### config.mk
export PLATFORM = asap7
export DESIGN_NAME = motor_shutdown_ctrl
export DESIGN_NICKNAME = d
export VERILOG_FILES = /design/src/rtl/motor_ctrl_pkg.sv /design/src/rtl/trip_filter.sv /design/src/rtl/motor_shutdown_ctrl.sv
export SDC_FILE = /design/constraint.sdc
export NUM_CORES = 1
export LEC_CHECK = 0
export ABC_AREA = 1
export ABC_CLOCK_PERIOD_IN_PS = 480
export BUFFER_PORTS_ARGS = -buffer_cell BUFx2_ASAP7_75t_R
export CELL_PAD_IN_SITES_DETAIL_PLACEMENT = 0
export CELL_PAD_IN_SITES_GLOBAL_PLACEMENT = 2
export CORE_ASPECT_RATIO = 1.5
export CORE_MARGIN = 1.5
export CORE_UTILIZATION = 39
export CORNER = WC
export DETAILED_ROUTE_END_ITERATION = 10
export PLACE_DENSITY = 0.91
export SLEW_MARGIN = 20
export SYNTH_ARGS = -nofsm -noshare
export SYNTH_HDL_FRONTEND = slang
export SYNTH_SLANG_ARGS = --single-unit
### constraint.sdc
# times in ps, capacitances in fF
create_clock -name clk_1khz -period 480 [get_ports clk_1khz]
set_input_delay 96 -clock clk_1khz [delete_from_list [all_inputs] [get_ports clk_1khz]]
set_output_delay 96 -clock clk_1khz [all_outputs]
set_load 0.5 [all_outputs]
### src/rtl/motor_ctrl_pkg.sv
// Shared definitions for the motor shutdown controller and its neighbours:
// controller state encoding, default timing constants and a duty ramp helper.
package motor_ctrl_pkg;

    // Controller states
    typedef enum logic [2:0] {
        StIdle     = 3'd0,
        StRun      = 3'd1,
        StRampDn   = 3'd2,
        StHalt     = 3'd3,
        StCooldown = 3'd4,
        StLockout  = 3'd5
    } state_e;

    // Default constants, in clk_1khz cycles where they are times
    localparam int unsigned DefTripFilt = 2;
    localparam int unsigned DefStep     = 5;
    localparam int unsigned DefCooldown = 250;
    localparam int unsigned DefMaxRetry = 3;
    localparam int unsigned DefStable   = 1000;

    localparam logic [7:0] DutyMax = 8'd255;

    // Saturating duty decrement: never wraps below zero
    function automatic logic [7:0] duty_step_down(input logic [7:0] duty,
                                                  input logic [7:0] step);
        return (duty > step) ? (duty - step) : 8'd0;
    endfunction

endpackage

### src/rtl/trip_filter.sv
// Consecutive-cycle qualifier for the watchdog trip request. trip_ok is high
// in the cycle where the input has been high for C_TRIP_FILT cycles in a row
// (including the current one); the count saturates and any low cycle clears it.
module trip_filter
    import motor_ctrl_pkg::*;
#(
    parameter int unsigned C_TRIP_FILT = DefTripFilt
) (
    input  logic clk_1khz,
    input  logic rst,
    input  logic trip_in,
    output logic trip_ok
);

    localparam int unsigned CntW = (C_TRIP_FILT < 2) ? 1 : $clog2(C_TRIP_FILT + 1);
    localparam logic [CntW-1:0] CntMax = CntW'(C_TRIP_FILT);

    logic [CntW-1:0] cnt_q, cnt_d;

    // Next count: clear on a low cycle, otherwise count up and hold at the limit
    always_comb begin
        cnt_d = '0;
        if (trip_in) begin
            cnt_d = (cnt_q == CntMax) ? cnt_q : (cnt_q + CntW'(1));
        end
        trip_ok = trip_in && (cnt_d == CntMax);
    end

    // Count register with synchronous reset
    always_ff @(posedge clk_1khz) begin
        if (rst) begin
            cnt_q <= '0;
        end else begin
            cnt_q <= cnt_d;
        end
    end

endmodule

### src/rtl/motor_shutdown_ctrl.sv
// Motor shutdown controller: runs the motor on request, ramps the duty down on
// a qualified watchdog trip or a dropped request, halts and cools down after a
// trip, and locks out after too many trips until an operator clear.
// All outputs are registered from the current state, so they trail the state
// register by one cycle.
module motor_shutdown_ctrl
    import motor_ctrl_pkg::*;
#(
    parameter int unsigned C_TRIP_FILT = DefTripFilt,
    parameter int unsigned C_STEP      = DefStep,
    parameter int unsigned C_COOLDOWN  = DefCooldown,  // must be >= 1
    parameter int unsigned C_MAX_RETRY = DefMaxRetry,
    parameter int unsigned C_STABLE    = DefStable     // must be >= 1
) (
    input  logic       clk_1khz,
    input  logic       rst,
    input  logic       wd_trip,
    input  logic       motor_en_req,
    input  logic       clr_fault,
    output logic       motor_en,
    output logic       brake_on,
    output logic [7:0] duty,
    output logic       fault_latched,
    output logic [1:0] retry_cnt,
    output logic       lockout
);

    localparam int unsigned CdW = (C_COOLDOWN < 2) ? 1 : $clog2(C_COOLDOWN + 1);
    localparam int unsigned StW = (C_STABLE < 2) ? 1 : $clog2(C_STABLE + 1);
    localparam logic [CdW-1:0] CdLast = CdW'(C_COOLDOWN - 1);
    localparam logic [StW-1:0] StMax  = StW'(C_STABLE);
    localparam logic [7:0]     StepW  = 8'(C_STEP);

    state_e         state_q, state_d;
    logic [7:0]     ramp_q, ramp_d;
    logic           trip_flag_q, trip_flag_d;
    logic [CdW-1:0] cd_q, cd_d;
    logic [StW-1:0] stable_q, stable_d;
    logic           fault_q, fault_d;
    logic [1:0]     retry_q, retry_d;
    logic [1:0]     retry_inc;

    logic           filt_in;
    logic           filt_trip;

    logic           motor_en_q, motor_en_d;
    logic           brake_on_q, brake_on_d;
    logic [7:0]     duty_q, duty_d;
    logic           fault_out_q;
    logic [1:0]     retry_out_q;
    logic           lockout_q, lockout_d;

    // Trips only count while running, so the filter sees a gated request
    assign filt_in = wd_trip && (state_q == StRun);

    trip_filter #(
        .C_TRIP_FILT (C_TRIP_FILT)
    ) u_trip_filter (
        .clk_1khz (clk_1khz),
        .rst      (rst),
        .trip_in  (filt_in),
        .trip_ok  (filt_trip)
    );

    assign retry_inc = (retry_q == 2'd3) ? 2'd3 : (retry_q + 2'd1);

    // Next-state logic and bookkeeping counters
    always_comb begin
        state_d     = state_q;
        ramp_d      = ramp_q;
        trip_flag_d = trip_flag_q;
        cd_d        = cd_q;
        stable_d    = '0;
        fault_d     = fault_q;
        retry_d     = retry_q;

        case (state_q)
            StIdle: begin
                if (clr_fault) begin
                    fault_d = 1'b0;
                end
                if (motor_en_req && !wd_trip) begin
                    state_d = StRun;
                end
            end

            StRun: begin
                stable_d = (stable_q == StMax) ? stable_q : (stable_q + StW'(1));
                if (stable_d == StMax) begin
                    retry_d = 2'd0;
                end
                // Trip path wins over a simultaneous request drop
                if (filt_trip) begin
                    state_d     = StRampDn;
                    trip_flag_d = 1'b1;
                    ramp_d      = duty_step_down(DutyMax, StepW);
                end else if (!motor_en_req) begin
                    state_d     = StRampDn;
                    trip_flag_d = 1'b0;
                    ramp_d      = duty_step_down(DutyMax, StepW);
                end
            end

            StRampDn: begin
                if (ramp_q == 8'd0) begin
                    if (trip_flag_q) begin
                        state_d = StHalt;
                        fault_d = 1'b1;
                        retry_d = retry_inc;
                    end else begin
                        state_d = StIdle;
                    end
                end else begin
                    ramp_d = duty_step_down(ramp_q, StepW);
                end
            end

            StHalt: begin
                // retry_q already holds the post-increment count here
                if (32'(retry_q) >= C_MAX_RETRY) begin
                    state_d = StLockout;
                end else begin
                    state_d = StCooldown;
                    cd_d    = '0;
                end
            end

            StCooldown: begin
                if (cd_q == CdLast) begin
                    cd_d = '0;
                    if (!wd_trip) begin
                        state_d = StIdle;
                    end
                end else begin
                    cd_d = cd_q + CdW'(1);
                end
            end

            StLockout: begin
                if (clr_fault && !wd_trip) begin
                    state_d = StIdle;
                    retry_d = 2'd0;
                    fault_d = 1'b0;
                end
            end

            default: begin
                state_d = StIdle;
            end
        endcase
    end

    // Moore output decode from the current state
    always_comb begin
        motor_en_d = 1'b0;
        brake_on_d = 1'b1;
        duty_d     = 8'd0;
        lockout_d  = 1'b0;
        case (state_q)
            StRun: begin
                motor_en_d = 1'b1;
                brake_on_d = 1'b0;
                duty_d     = DutyMax;
            end
            StRampDn: begin
                motor_en_d = 1'b1;
                brake_on_d = 1'b0;
                duty_d     = ramp_q;
            end
            StLockout: begin
                lockout_d = 1'b1;
            end
            default: begin
                motor_en_d = 1'b0;
            end
        endcase
    end

    // State and counter registers
    always_ff @(posedge clk_1khz) begin
        if (rst) begin
            state_q     <= StIdle;
            ramp_q      <= 8'd0;
            trip_flag_q <= 1'b0;
            cd_q        <= '0;
            stable_q    <= '0;
            fault_q     <= 1'b0;
            retry_q     <= 2'd0;
        end else begin
            state_q     <= state_d;
            ramp_q      <= ramp_d;
            trip_flag_q <= trip_flag_d;
            cd_q        <= cd_d;
            stable_q    <= stable_d;
            fault_q     <= fault_d;
            retry_q     <= retry_d;
        end
    end

    // Output registers
    always_ff @(posedge clk_1khz) begin
        if (rst) begin
            motor_en_q  <= 1'b0;
            brake_on_q  <= 1'b1;
            duty_q      <= 8'd0;
            fault_out_q <= 1'b0;
            retry_out_q <= 2'd0;
            lockout_q   <= 1'b0;
        end else begin
            motor_en_q  <= motor_en_d;
            brake_on_q  <= brake_on_d;
            duty_q      <= duty_d;
            fault_out_q <= fault_q;
            retry_out_q <= retry_q;
            lockout_q   <= lockout_d;
        end
    end

    assign motor_en      = motor_en_q;
    assign brake_on      = brake_on_q;
    assign duty          = duty_q;
    assign fault_latched = fault_out_q;
    assign retry_cnt     = retry_out_q;
    assign lockout       = lockout_q;

endmodule

* Word level (Yosys, flattened, before mapping)
Cells that the tools add are included.
W data, S select, Z words.
** Storage, ports and cells
- Input bits :: 5
- Logic and storage cells :: 102
- Bits in registers :: 49
- Output and inout port bits :: 14
** Operators by class
- Muxes and demuxes :: 38
- Order comparisons :: 2
- Equal/unequal tests :: 23
- Add/subtract/negate cells :: 5
- Bitwise operators :: 1
- Reduce and logical (&&, ||, !) cells :: 19
** Operators by type and width (number)
- $mux W8 :: 6
- $pmux W8 S2 :: 3
- $mux W3 :: 7
- $eq A10 B10 Y1 const B :: 2
- $ne A2 B2 Y1 const B :: 9
- $pmux W3 S6 :: 1
- $mux W2 :: 8
- $add A10 B1 Y10 const B :: 1
- $mux W1 :: 10
- $mux W10 :: 1
- $reduce_and A5 Y1 :: 2
- $add A8 B1 Y8 const B :: 1
- $eq A8 B8 Y1 const B :: 1
- $gt A8 B3 Y1 const B :: 1
- $logic_not A8 Y1 :: 1
- $sub A8 B3 Y8 const B :: 1
- $eq A2 B2 Y1 const B :: 3
- $eq A3 B2 Y1 const B :: 2
- $eq A3 B3 Y1 const B :: 2
- $pmux W2 S3 :: 1
- $reduce_and A6 Y1 :: 1
- $reduce_bool A3 Y1 :: 2
- $add A2 B1 Y2 const B :: 2
- $logic_and A1 B1 Y1 :: 4
- other kinds (12) :: 16

* Longest topological paths before layout
Gate-level depths: netlist of run 1.
- Depth after elaboration :: 7
- Gate-level depth with buffers :: 10
- Gate-level depth less buffers :: 10

* Hierarchy
From an unflattened synthesis of run 1, not the netlist that was laid out.
** Second synthesis, totals
- Cell total of the unflattened synthesis :: 310
- Area, all modules :: 37.908 um^2
** By module, submodules not included
- motor_shutdown_ctrl :: instances 1, area each 36.712 um^2, seq. area each 13.705 um^2, cells an instance 302
- trip_filter :: instances 1, area each 1.196 um^2, seq. area each 0.583 um^2, cells an instance 8

* Worst setup path before layout of run 1
Ideal clock, no wire load.
- Kind :: register to register
- Start :: register state_q[1]
- End :: register cd_q[5]
- Required time :: 450.6 ps
- Stages on the path, launching flop included :: 9
- Arrival time :: 386.0 ps
- Path buffers :: 0
- Setup slack :: 64.6 ps
- Setup time :: 29.4 ps
- Period minus slack after synthesis :: 415.4 ps
- Path through :: DFFHQNx1 > INVx1 > AND3x1 > INVx1 > OAI21x1 > AND3x1 > NAND2x1 > NAND2x1 > AND3x1
** On the way
- Cells in the longest elaborated chain, start to end :: 3
- Elaborated cells on any way between the ends :: 6
- Those cells by class :: eq/ne: 3; mux: 1; reduce/logical: 2
** Ends and longest elaborated chain
- start: declaration :: line motor_shutdown_ctrl.sv:34 : state_e state_q, state_d;
- start signal: assignment :: line motor_shutdown_ctrl.sv:182 : state_q <= StIdle;
- start signal: assignment :: line motor_shutdown_ctrl.sv:190 : state_q <= state_d;
- $eq A3 B2 Y1 / $eq A3 B3 Y1 (equally long branches) :: line motor_shutdown_ctrl.sv:77 : case (state_q)
- $ne A2 B2 Y1 (no source line) / $reduce_bool A2 Y1 (equally long branches)
- $reduce_and A2 Y1 (no source line)
- end signal: assignment :: line motor_shutdown_ctrl.sv:185 : cd_q <= '0;
- end signal: assignment :: line motor_shutdown_ctrl.sv:193 : cd_q <= cd_d;
- end: declaration :: line motor_shutdown_ctrl.sv:37 : logic [CdW-1:0] cd_q, cd_d;
Several ways; a longest one is shown, not always the timed one.
A chain may end at the register's enable or synchronous reset.

* Worst setup path after layout of run 1
- Start :: register state_q[2]
- End :: register retry_q[0]
** On the way
- Cells in the longest elaborated chain, start to end :: 3
- Elaborated cells on any way between the ends :: 10
- Those cells by class :: eq/ne: 7; mux: 1; reduce/logical: 2
** Ends and longest elaborated chain
- $eq A3 B1 Y1 (tied with other cells) :: line motor_shutdown_ctrl.sv:77
- $ne A2 B1 Y1 (no source line) (tied with other cells)
- $reduce_and A5 Y1 (no source line)
- end signal: assignment :: line motor_shutdown_ctrl.sv:196 : retry_q <= retry_d;
- end: declaration :: line motor_shutdown_ctrl.sv:40 : logic [1:0] retry_q, retry_d;
Several ways; a longest one is shown, not always the timed one.

==> key figures, run 1 <==
STA
  – Worst Max-Slew Pin Slew: about 120 ps
  – Post-layout min period: roughly 450 ps
  – Hold Vio Cnt, Final: 0
  – Max-slew headroom: roughly three fifths
  – Setup violations, final: 0
  – Slew Viols, Final: 0
  – Final WS setup: approximately 33 ps
  – Clock Skews: around 6.9 ps
  – Max Freq: 2240 MHz
  – Final Cycle Share: 93.1%
  – Setup TNS: 0 ps
  – RSZ-0062 raised after global routing: false

Worst setup path
  – Critical Path End Type: flip-flop
  – CP Class: flip-flop to flip-flop
  – Reg-to-Reg Start: state_q[2]
  – R2r worst-path depth: 10
  – Worst path max stage delay: around 120 ps
  – Worst R2R Setup Slack: approximately 33 ps
  – Worst EP arrival: between 500 and 600 ps
  – Crit path max-delay cell type: DFFHQNx1
  – Reg2reg end: retry_q[0]
  – Startpoint types: flip-flop
  – Worst-path fanout max: 7
  – Critical Path RT: 543 ps
  – Top Family by Delay on Critical Path: simple AND/OR/NAND/NOR gates
  – Crit path buffers/inverters: 3
  – Crit path cell chain: NAND2x2, NOR2x2, INVx4, AOI21x1, INVx4, NAND2x2, NOR2x2, INVx3, OAI21x1, AOI21x1

Logic synthesis
  – Synthesized Nets: slightly above 300
  – Netlist cell types: 30
  – Seq cells post-synth: 49
  – Post-synth top area share: between 30% and 40%
  – Synthesized instance count: 303
  – Synth Area per Inst: 0.123 um^2
  – Register area share after synthesis: a little under two fifths
  – Top cells by area, synth: DFFHQNx1 (38%), INVx1 (7.1%), AOI21x1 (6.2%)
  – Warnings from Yosys: 1
  – Post-Syn Area: 37.3 um^2
  – Synth area leader: DFFHQNx1

Drt
  – WL final: around 600 um
  – Post-DRT Antenna Nets: 0
  – TritonRoute pass-1 iters: 4
  – Routed length on M3: about 320 um
  – Routed len/inst: roughly 1.4 um
  – DRT M2 WL: roughly 230 um
  – Routed via count: between 2000 and 2500
  – WL M4: 22 um
  – Final routed DRC violation total: 0
  – DR iter-0 viols: 30
  – Vias per cell: 5.53

Clocking
  – H-tree Lvls: 2
  – Post-CTS sizing: 0
  – Root Buffer: BUFx4
  – Hold Buf Count CTS: 0
  – Worst-path clk slew: 40 ps
  – CTS Buffer Depth: 2
  – Clock Sinks: between 40 and 50
  – TritonCTS clock tree: done
  – CTS Buf Count: 5
  – # Post-CTS Setup Buffers: 0
  – Skew-Pair Late Insertion Delay: 85 ps

Layout
  – Commonest non-fill, non-tap cell in the layout: INVx1
  – Storage element area: roughly 14 um^2
  – Multi-input logic area: 19.4 um^2
  – FILL cells: slightly below 500
  – Most frequent cells in the layout: INVx1 (61), DFFHQNx1 (49), NOR2x1 (25)
  – Ant diodes: 0
  – P&R area growth vs syn: 11.9%
  – Fraction of layout cells with a size suffix above 1: 27.3%
  – Fin nets: 330

GRT
  – Gr usage total: ~4.7%
  – Largest net degree at the start of global routing: 16
  – Global-route wire length before repair: 1.01 mm
  – Gr ovfl total: 0
  – Vias in the first global route: 2215

Status
  – Status: finished clean

Die
  – Die Span Y: around 15 um
  – Top-Level Pins: 19
  – Die width: about 11 um
  – Num rows: 43
  – Area of the core: between 90 and 100 um^2
  – Die Area: 165 um^2
  – Starting Density: roughly 41%

Min path
  – Worst Hold Endpoint: u_trip_filter.cnt_q[0]
  – Worst hold path type: primary input to flip-flop
  – Hold Path Stages: 2
  – Hold Crit Start: wd_trip

Power and ir drop
  – Leak: between 500 and 600 nW
  – Max VDD drop: 1590 uV
  – Pwr dens: between 5000 and 6000 nW/um^2

Placed design
  – DP HPWL: roughly 490 um
  – Buffers on Ports: 18
  – Setup WS pre-CTS: roughly 37 ps
  – Final RePlAce weighted congestion: roughly 0.51

Flow run
  – Max capacitance violation total: 0
==> synthesized netlist by cell type <==
cell,count
NAND2x1,15
AO32x1,1
DFFHQNx1,49
AND2x2,12
AND3x1,14
AND4x1,2
AOI211x1,4
OAI21x1,13
OAI22x1,1
BUFx2,9
NOR2x2,2
OA21x2,22
NOR3x1,4
NAND2x2,2
OR3x1,7
INVx1,61
OR4x2,1
AOI221x1,1
OR2x2,2
OA211x2,4
INVx4,2
OR4x1,2
AO21x1,11
NOR2x1,25
INVx3,1
AOI21x1,20
AND2x6,1
INVx2,1
NAND3x1,7
XOR2x2,7
==> how the worst max path moves through the flow <==
stage,startpoint,end,slack (ps),depth (start not counted)
floorplan,state_q[1],cd_q[5],65,8
global placement,state_q[2],retry_q[1],44,10
detailed placement,state_q[2],retry_q[1],37,10
CTS,state_q[2],retry_q[0],33,10
global route,state_q[0],retry_q[0],14,10
finish,state_q[2],retry_q[0],33,10
==> stage by stage <==
stage	area (um^2)	total power, W	util (%)	cells	hold slack, ps
6_report	41.8	0.000221	45.4	412	46.3
5_1_grt	41.8	0.000229	45.4	412	40.5
4_1_cts	41.8	0.000223	45.4	412	42.8
3_5_place_dp	40.9	0.000172	44.4	404	88.2
3_3_place_gp	40.9	0.000172	44.4	404	87.9
2_1_floorplan	37.3	0.000163	-	303	82.8
==> state kept, by name, indices dropped and copies added (netlist names), 2 cells and up <==
register             cells
ramp_q                   8
cd_q                     8
state_q                  3
retry_cnt                2
retry_q                  2
duty                     8
u_trip_filter.cnt_q      2
stable_q                10
==> layer usage <==
layer  track usage (%)  part of all wire, %
M3                10.2                   54
M5                1.62                  2.7
M6                   0                    0
M4                1.33                  3.7
M2                9.29                   39
M7                   0                    0
==> cell families after synthesis <==
family | count (synthesis) | synth area share [%]
AND/OR/NAND/NOR | 96 | 25.7
AO/OA/AOI/OAI | 77 | 23.3
buffers and inverters | 74 | 9.72
flip-flops | 49 | 38.3
XOR/XNOR | 7 | 3.01
==> area by class of cell <==
type / instances / share of cell area (%)
flip-flops and latches: 49 / 34.2
clock inverters: 2 / 0.349
clock buffers: 6 / 1.71
multi-input cells: 180 / 46.5
inverters: 65 / 7.12
well taps: 86 / 6.00
repair buffers: 24 / 4.19
==> where the power goes <==
group	switching (W)	internal, W	total, W
Clock	0.0000306	0.0000230	0.0000537
Sequential	0.00000465	0.000105	0.000109
Combinational	0.0000322	0.0000255	0.0000580
Total	0.0000675	0.000153	0.000221
Note: power is estimated with default switching activity, not from simulation.
==> inputs of run 2 (changes only) <==
--- a/config.mk
+++ b/config.mk
@@ -16,6 +16,7 @@
 export CORNER = WC
 export DETAILED_ROUTE_END_ITERATION = 10
 export PLACE_DENSITY = 0.91
+export SKIP_CTS_REPAIR_TIMING = 1
 export SLEW_MARGIN = 20
 export SYNTH_ARGS = -nofsm -noshare
 export SYNTH_HDL_FRONTEND = slang
==> constraint.sdc (replaced) <==
# times in ps, capacitances in fF
create_clock -name clk_1khz -period 480 [get_ports clk_1khz]
set_input_delay 0 -clock clk_1khz [delete_from_list [all_inputs] [get_ports clk_1khz]]
set_output_delay 0 -clock clk_1khz [all_outputs]
set_load 0.5 [all_outputs]
==> run 2 against run 1 <==
First-iteration DRC count up 77%. Critical endpoint is now retry_q[1]. Routed wire length up 0.17%. Non-clock buffer count up 6. Setup slack worse by 3.6 ps. Clock skew down 0.66 ps. Die area unchanged. Largest cell class unchanged. Combinational power up 1%. Critical path type unchanged.
==> key figures, run 2 (same netlist as run 1, synthesis figures left out) <==
Power and ir drop
  – Pwr dens: 5710 nW/um^2 (was 5290 nW/um^2)
  – Final Total Pwr: 0.000244 W (was 0.000221 W)
  – Leak: 534 nW (was 514 nW)
  – Max VDD drop: 2050 uV (was 1590 uV)

STA
  – Slew Viols, Final: 0 (unchanged)
  – Final WS setup: 29.4 ps (was 33.0 ps)
  – RSZ-0062 raised after global routing: false (unchanged)
  – Max Freq: 2220 MHz (was 2240 MHz)
  – Clock Skews: 6.22 ps (was 6.89 ps)
  – Max-slew headroom: 43.4% (was 61.5%)
  – Hold Vio Cnt, Final: 0 (unchanged)
  – Post-layout min period: 451 ps (was 447 ps)
  – Final Cycle Share: 93.9% (was 93.1%)
  – Setup TNS: 0 ps (unchanged)
  – Worst Max-Slew Pin Slew: 181 ps (was 123 ps)
  – Setup violations, final: 0 (unchanged)

Layout
  – Most flops, register: stable_q (unchanged)
  – Final non-filler cell total: 418 (was 412)
  – P&R area growth vs syn: 14.4% (was 11.9%)
  – Ant diodes: 0 (unchanged)
  – Commonest non-fill, non-tap cell in the layout: INVx1 (unchanged)
  – Max FFs per register: 10 (unchanged)
  – Design Area, Final: 42.7 um^2 (was 41.8 um^2)
  – Most frequent cells in the layout: INVx1 (61), DFFHQNx1 (49), BUFx2 (30) (was INVx1 (61), DFFHQNx1 (49), NOR2x1 (25))
  – Fin nets: 336 (was 330)
  – Fraction of layout cells with a size suffix above 1: 28.6% (was 27.3%)

Die
  – Top-Level Pins: 19 (unchanged)
  – Starting Density: 40.5% (unchanged)
  – Num rows: 43 (unchanged)
  – Die Area: 165 um^2 (unchanged)
  – Die width: 11.0 um (unchanged)
  – Area of the core: 92.2 um^2 (unchanged)
  – Die Span Y: 15.0 um (unchanged)

Clocking
  – Clock Sinks: 49 (unchanged)
  – H-tree Lvls: 2 (unchanged)
  – Root Buffer: BUFx4 (unchanged)
  – Worst-path clk slew: 43 ps (was 40 ps)
  – Skew-Pair Late Insertion Delay: 85 ps (about the same)
  – TritonCTS clock tree: done (unchanged)
  – CTS Buf Count: 5 (unchanged)
  – CTS Buffer Depth: 2 (unchanged)

Worst setup path
  – Top Family by Delay on Critical Path: simple AND/OR/NAND/NOR gates (unchanged)
  – Reg-to-Reg Start: state_q[2] (unchanged)
  – Crit path buffers/inverters: 3 (unchanged)
  – Worst path max stage delay: 121 ps (was 119 ps)
  – Worst EP arrival: 511 ps (was 510 ps)
  – CP Launch Point: state_q[2] (unchanged)
  – Startpoint types: flip-flop (unchanged)
  – Critical Path End Type: flip-flop (unchanged)
  – Crit path cell chain: NAND2x2, NOR2x2, INVx4, AOI21x1, INVx4, NAND2x2, NOR2x2, INVx3, OAI21x1, AOI21x1 (unchanged)
  – CP Class: flip-flop to flip-flop (unchanged)
  – Worst-path fanout max: 7 (unchanged)
  – Critical Path RT: 540 ps (was 543 ps)
  – Crit path max-delay cell type: DFFHQNx1 (unchanged)

Placed design
  – Final RePlAce weighted congestion: 0.510 (about the same)
  – Setup WS pre-CTS: 34.0 ps (was 37.3 ps)
  – Buffers on Ports: 18 (unchanged)
  – Placed inst area: 40.9 um^2 (about the same)
  – DP HPWL: 480 um (was 488 um)
  – Placed cells: 403 (was 404)

Drt
  – WL M4: 23 um (was 22 um)
  – Routed via count: 2330 (was 2277)
  – Routed length on M3: 336 um (was 324 um)
  – Routed len/inst: 1.43 um (was 1.44 um)
  – TritonRoute pass-1 iters: 2 (was 4)
  – DRT M2 WL: 223 um (was 231 um)
  – WL final: 596 um (was 595 um)
  – Final routed DRC violation total: 0 (unchanged)
  – DR iter-0 viols: 53 (was 30)
  – Post-DRT Antenna Nets: 0 (unchanged)
  – Vias per cell: 5.57 (was 5.53)

GRT
  – Gr usage total: 4.70% (was 4.66%)
  – Gr ovfl total: 0 (unchanged)
  – Global-route wire length before repair: 1.01 mm (unchanged)
  – Vias in the first global route: 2277 (was 2215)
  – Largest net degree at the start of global routing: 22 (was 16)

Flow run
  – Max capacitance violation total: 0 (unchanged)

Status
  – Status: finished clean (unchanged)

Min path
  – Worst hold path type: primary input to flip-flop (unchanged)
  – Hold Crit Start: rst (was wd_trip)
[run 2: cell types whose count changed in the layout (fill, tap and decap cells not counted), sizes merged]
cell  delta
BUF      +8
INV      -2
[run 2: metal layers]
layer	part of all wire, %	up-vias	global-route usage [%]
M1	-	1022	-
M2	37	1240	8.77
M3	56	52	10.6
M4	3.9	16	1.59
M5	2.0	0	1.67
M6	0	0	0
M7	0	-	0
[run 2: cell type report]
class / instances / area, um^2
clock buffers: 8 / 1.36
well taps: 86 / 2.51
flip-flops and latches: 49 / 14.3
fillers: 520 / 49.4
repair buffers: 30 / 2.19
multi-input cells: 180 / 19.4
inverters: 65 / 2.97
[run 2: power by group]
| group | switching (W) | internal [W] |
|---|---|---|
| combinational | 0.0000322 | 0.0000261 |
| sequential | 0.00000464 | 0.000105 |
| clock | 0.0000311 | 0.0000447 |
[run 2: tightest hold or removal path, cell delays in order]
cell     delay, ps
BUFx2           19
BUFx2           72
AOI21x1         28
[run 2: worst paths after layout]
kind	slack [ps]	depth (start not counted)	end
hold reg to reg	88	1	fault_latched
setup / recovery	29	10	retry_q[1]
setup reg to reg	29	10	retry_q[1]
hold / removal	10	3	ramp_q[2]
[run 2: per-stage QoR]
step	hold slack, ps	utilization [%]
after CTS	-55.0	45.8
after floorplan	5.91	-
after detailed placement	43.0	44.3
after global routing	10.4	46.4
final	9.57	46.4
after global placement	43.4	44.3
==> inputs of run 3 (changes only) <==
--- a/config.mk
+++ b/config.mk
@@ -5,17 +5,16 @@
 export SDC_FILE = /design/constraint.sdc
 export NUM_CORES = 1
 export LEC_CHECK = 0
-export ABC_AREA = 1
 export ABC_CLOCK_PERIOD_IN_PS = 480
 export BUFFER_PORTS_ARGS = -buffer_cell BUFx2_ASAP7_75t_R
 export CELL_PAD_IN_SITES_DETAIL_PLACEMENT = 0
 export CELL_PAD_IN_SITES_GLOBAL_PLACEMENT = 2
 export CORE_ASPECT_RATIO = 1.5
 export CORE_MARGIN = 1.5
-export CORE_UTILIZATION = 39
+export CORE_UTILIZATION = 40
 export CORNER = WC
 export DETAILED_ROUTE_END_ITERATION = 10
-export PLACE_DENSITY = 0.91
+export PLACE_DENSITY = 0.92
 export SKIP_CTS_REPAIR_TIMING = 1
 export SLEW_MARGIN = 20
 export SYNTH_ARGS = -nofsm -noshare
==> run 3 against run 2 <==
Synthesized cell count is 12% lower. Non-clock buffer count is 3 higher. Clock skew hardly changed. Sequential power is 26% higher. Global-route usage hardly changed. Core utilization is 0.88 points higher. Critical path depth is 5 lower. Via count is 2.2% lower. Sequential share of layout area is 2.7 points higher. Cell count is 9.6% lower. Design area is 7.5% lower. Die area is 7.1% lower.
==> key figures, run 3 <==
STA
  – Max Freq: 2360 MHz (was 2220 MHz)
  – Clock Skews: 6.25 ps (was 6.22 ps)
  – Final Cycle Share: 88.3% (was 93.9%)
  – Post-layout min period: 424 ps (was 451 ps)
  – Hold Vio Cnt, Final: 0 (unchanged)
  – Setup violations, final: 0 (unchanged)
  – Worst Max-Slew Pin Slew: 125 ps (was 181 ps)
  – RSZ-0062 raised after global routing: false (unchanged)
  – Max-slew headroom: 61.1% (was 43.4%)
  – Setup TNS: 0 ps (unchanged)
  – Slew Viols, Final: 0 (unchanged)

Die
  – Die Span Y: 14.4 um (was 15.0 um)
  – Top-Level Pins: 19 (unchanged)
  – Die Area: 153 um^2 (was 165 um^2)
  – Die width: 10.6 um (was 11.0 um)
  – Area of the core: 83.7 um^2 (was 92.2 um^2)
  – Num rows: 41 (was 43)
  – Starting Density: 41.6% (was 40.5%)

Logic synthesis
  – Async SR Flop Fraction: 0% (unchanged)
  – Synth area leader: DFFHQNx1 (unchanged)
  – Synthesized Nets: 273 (was 308)
  – Post-Syn Area: 34.8 um^2 (was 37.3 um^2)
  – Post-synth top cells: DFFHQNx1 (49), INVx1 (23), AND3x1 (19), NAND2x1 (18), OR3x1 (17) (was INVx1 (61), DFFHQNx1 (49), NOR2x1 (25), OA21x2 (22), AOI21x1 (20))
  – Synth Area per Inst: 0.130 um^2 (was 0.123 um^2)
  – Combinational family with the most area after synthesis: simple AND/OR/NAND/NOR gates (unchanged)
  – Simple-gate share of the synthesized area: 28.6% (was 25.7%)
  – Top-count cell post-synth: DFFHQNx1 (was INVx1)
  – Compound-cell area share of the yosys netlist: 20.4% (was 23.3%)
  – Register area share after synthesis: 41.1% (was 38.3%)
  – Top cells by area, synth: DFFHQNx1 (41%), AND3x1 (4.8%), NAND2x1 (4.5%) (was DFFHQNx1 (38%), INVx1 (7.1%), AOI21x1 (6.2%))
  – Warnings from Yosys: 1 (unchanged)
  – Synthesized instance count: 268 (was 303)
  – Adder-Cell Fraction of Synth Area: 0% (unchanged)
  – Predominant post-synthesis flop cell: DFFHQNx1 (unchanged)
  – Seq cells post-synth: 49 (unchanged)
  – Post-synth top area share: 41.1% (was 38.3%)
  – Netlist cell types: 28 (was 30)
  – XOR/XNOR Fraction of Synth Area: 3.23% (was 3.01%)

Worst setup path
  – CP Launch Point: state_q[2] (unchanged)
  – Reg2reg end: cd_q[3] (was retry_q[1])
  – CP Capture Point: cd_q[3] (was retry_q[1])
  – R2r worst-path depth: 5 (was 10)
  – Worst R2R Setup Slack: 56 ps (was 29 ps)
  – Crit path max-delay cell type: DFFHQNx1 (unchanged)
  – Top Family by Delay on Critical Path: flip-flops (was simple AND/OR/NAND/NOR gates)
  – Crit path cell chain: INVx1, OR4x1, AO21x1, XOR2x2, AND2x2 (was NAND2x2, NOR2x2, INVx4, AOI21x1, INVx4, NAND2x2, NOR2x2, INVx3, OAI21x1, AOI21x1)
  – Crit path buffers/inverters: 1 (was 3)
  – Worst path max stage delay: 116 ps (was 121 ps)
  – CP Class: flip-flop to flip-flop (unchanged)
  – Worst EP arrival: 489 ps (was 511 ps)
  – Startpoint types: flip-flop (unchanged)
  – Worst-path fanout max: 9 (was 7)
  – Reg-to-Reg Start: state_q[2] (unchanged)
  – Critical Path End Type: flip-flop (unchanged)
  – Logic depth of the worst path, buffers included: 5 (was 10)
  – Critical Path RT: 545 ps (was 540 ps)

Clocking
  – Root Buffer: BUFx4 (unchanged)
  – Skew-Pair Late Insertion Delay: 85 ps (about the same)
  – CTS Buf Count: 5 (unchanged)
  – Worst-path clk slew: 45 ps (was 43 ps)
  – H-tree Lvls: 2 (unchanged)
  – CTS Buffer Depth: 2 (unchanged)
  – Clock Sinks: 49 (unchanged)
  – TritonCTS clock tree: done (unchanged)

GRT
  – Global-route wire length before repair: 958 um (was 1.01 mm)
  – Gr ovfl total: 0 (unchanged)
  – Vias in the first global route: 2212 (was 2277)
  – Gr usage total: 4.74% (was 4.70%)
  – Largest net degree at the start of global routing: 17 (was 22)

Placed design
  – DP HPWL: 430 um (was 480 um)
  – Final RePlAce weighted congestion: 0.517 (was 0.510)
  – Placed cells: 364 (was 403)
  – Buffers on Ports: 18 (unchanged)

Layout
  – Ant diodes: 0 (unchanged)
  – Fraction of layout cells with a size suffix above 1: 32.4% (was 28.6%)
  – Most flops, register: stable_q (unchanged)
  – Most frequent cells in the layout: DFFHQNx1 (49), BUFx2 (33), INVx1 (23) (was INVx1 (61), DFFHQNx1 (49), BUFx2 (30))
  – Final non-filler cell total: 378 (was 418)
  – Fin nets: 300 (was 336)
  – Post-layout util: 47.2% (was 46.4%)
  – Max FFs per register: 10 (unchanged)
  – P&R area growth vs syn: 13.7% (was 14.4%)
  – Commonest non-fill, non-tap cell in the layout: DFFHQNx1 (was INVx1)
  – FILL cells: 474 (was 520)

Drt
  – WL final: 578 um (was 596 um)
  – Routed len/inst: 1.53 um (was 1.43 um)
  – TritonRoute pass-1 iters: 2 (unchanged)
  – Routed via count: 2279 (was 2330)
  – Post-DRT Antenna Nets: 0 (unchanged)
  – DR iter-0 viols: 33 (was 53)
  – Vias per cell: 6.03 (was 5.57)
  – Final routed DRC violation total: 0 (unchanged)

Min path
  – Hold Path Stages: 4 (was 3)
  – Worst hold path type: primary input to flip-flop (unchanged)

Power and ir drop
  – Max VDD drop: 1980 uV (was 2050 uV)
  – Leak: 488 nW (was 534 nW)
  – Pwr dens: 8710 nW/um^2 (was 5710 nW/um^2)

Status
  – Status: finished clean (unchanged)

Flow run
  – Max capacitance violation total: 0 (unchanged)
## run 3: cell count changes after synthesis, moves of 5 or more
cell / previous run / this run
AOI21x1: 20 / 11
OR4x1: 2 / 9
OR2x2: 2 / 12
NOR2x1: 25 / 13
OR3x1: 7 / 17
AO21x1: 11 / 16
INVx1: 61 / 23
NAND3x1: 7 / 0
OA21x2: 22 / 12
AND3x1: 14 / 19
## run 3: worst min-delay path by stage
stage,from,endpoint,slack [ps]
6_report,wd_trip,u_trip_filter.cnt_q[0],4
5_1_grt,wd_trip,u_trip_filter.cnt_q[0],6
4_1_cts,wd_trip,u_trip_filter.cnt_q[0],-51
3_5_place_dp,wd_trip,u_trip_filter.cnt_q[0],49
3_3_place_gp,wd_trip,u_trip_filter.cnt_q[0],48
2_1_floorplan,wd_trip,u_trip_filter.cnt_q[0],5
## run 3: kinds of logic after synthesis
kind of cell	Yosys count
AND/OR/NAND/NOR	109
AO/OA/AOI/OAI	64
flip-flops	49
buffers and inverters	39
XOR/XNOR	7
## run 3: cell type report
class                   count  area, um^2  area share [%]
clock inverters             2       0.175           0.442
inverters                  26        1.18            2.99
well taps                  82        2.39            6.05
multi-input cells         180        18.2            45.9
clock buffers               6       0.948            2.40
flip-flops and latches     49        14.3            36.1
repair buffers             33        2.41            6.08
## run 3: stage by stage
step           hold WS [ps]  power (W)  setup WS, ps  area, um^2
6_report               4.10   0.000344          56.2        39.5
5_1_grt                6.06   0.000357          44.4        39.5
4_1_cts               -51.2   0.000345          58.7        39.1
3_5_place_dp           48.7   0.000282          60.3        38.0
3_3_place_gp           47.7   0.000282          64.5        38.0
2_1_floorplan          5.38   0.000269          68.8        34.8
## run 3: worst register-to-register path, stage by stage, from the launching register on
cell	delay [ps]
DFFHQNx1	116
INVx1	47
OR4x1	73
AO21x1	73
XOR2x2	68
AND2x2	29
## run 3: per-layer routing
layer / GRT usage (%) / wire length, um / vias up / share of wire (%)
M1: - / - / 970 / -
M2: 9.52 / 232 / 1219 / 40
M3: 10.4 / 307 / 72 / 53
M4: 1.46 / 25 / 18 / 4.3
M5: 1.54 / 13 / 0 / 2.2
M6: 0 / 0 / 0 / 0
M7: 0 / 0 / - / 0
## run 3: where the power goes
part	internal (W)	leakage (nW)	switching, W
clock network	0.0000330	21.0	0.0000325
registers	0.000122	127	0.0000155
logic	0.0000660	340	0.0000753
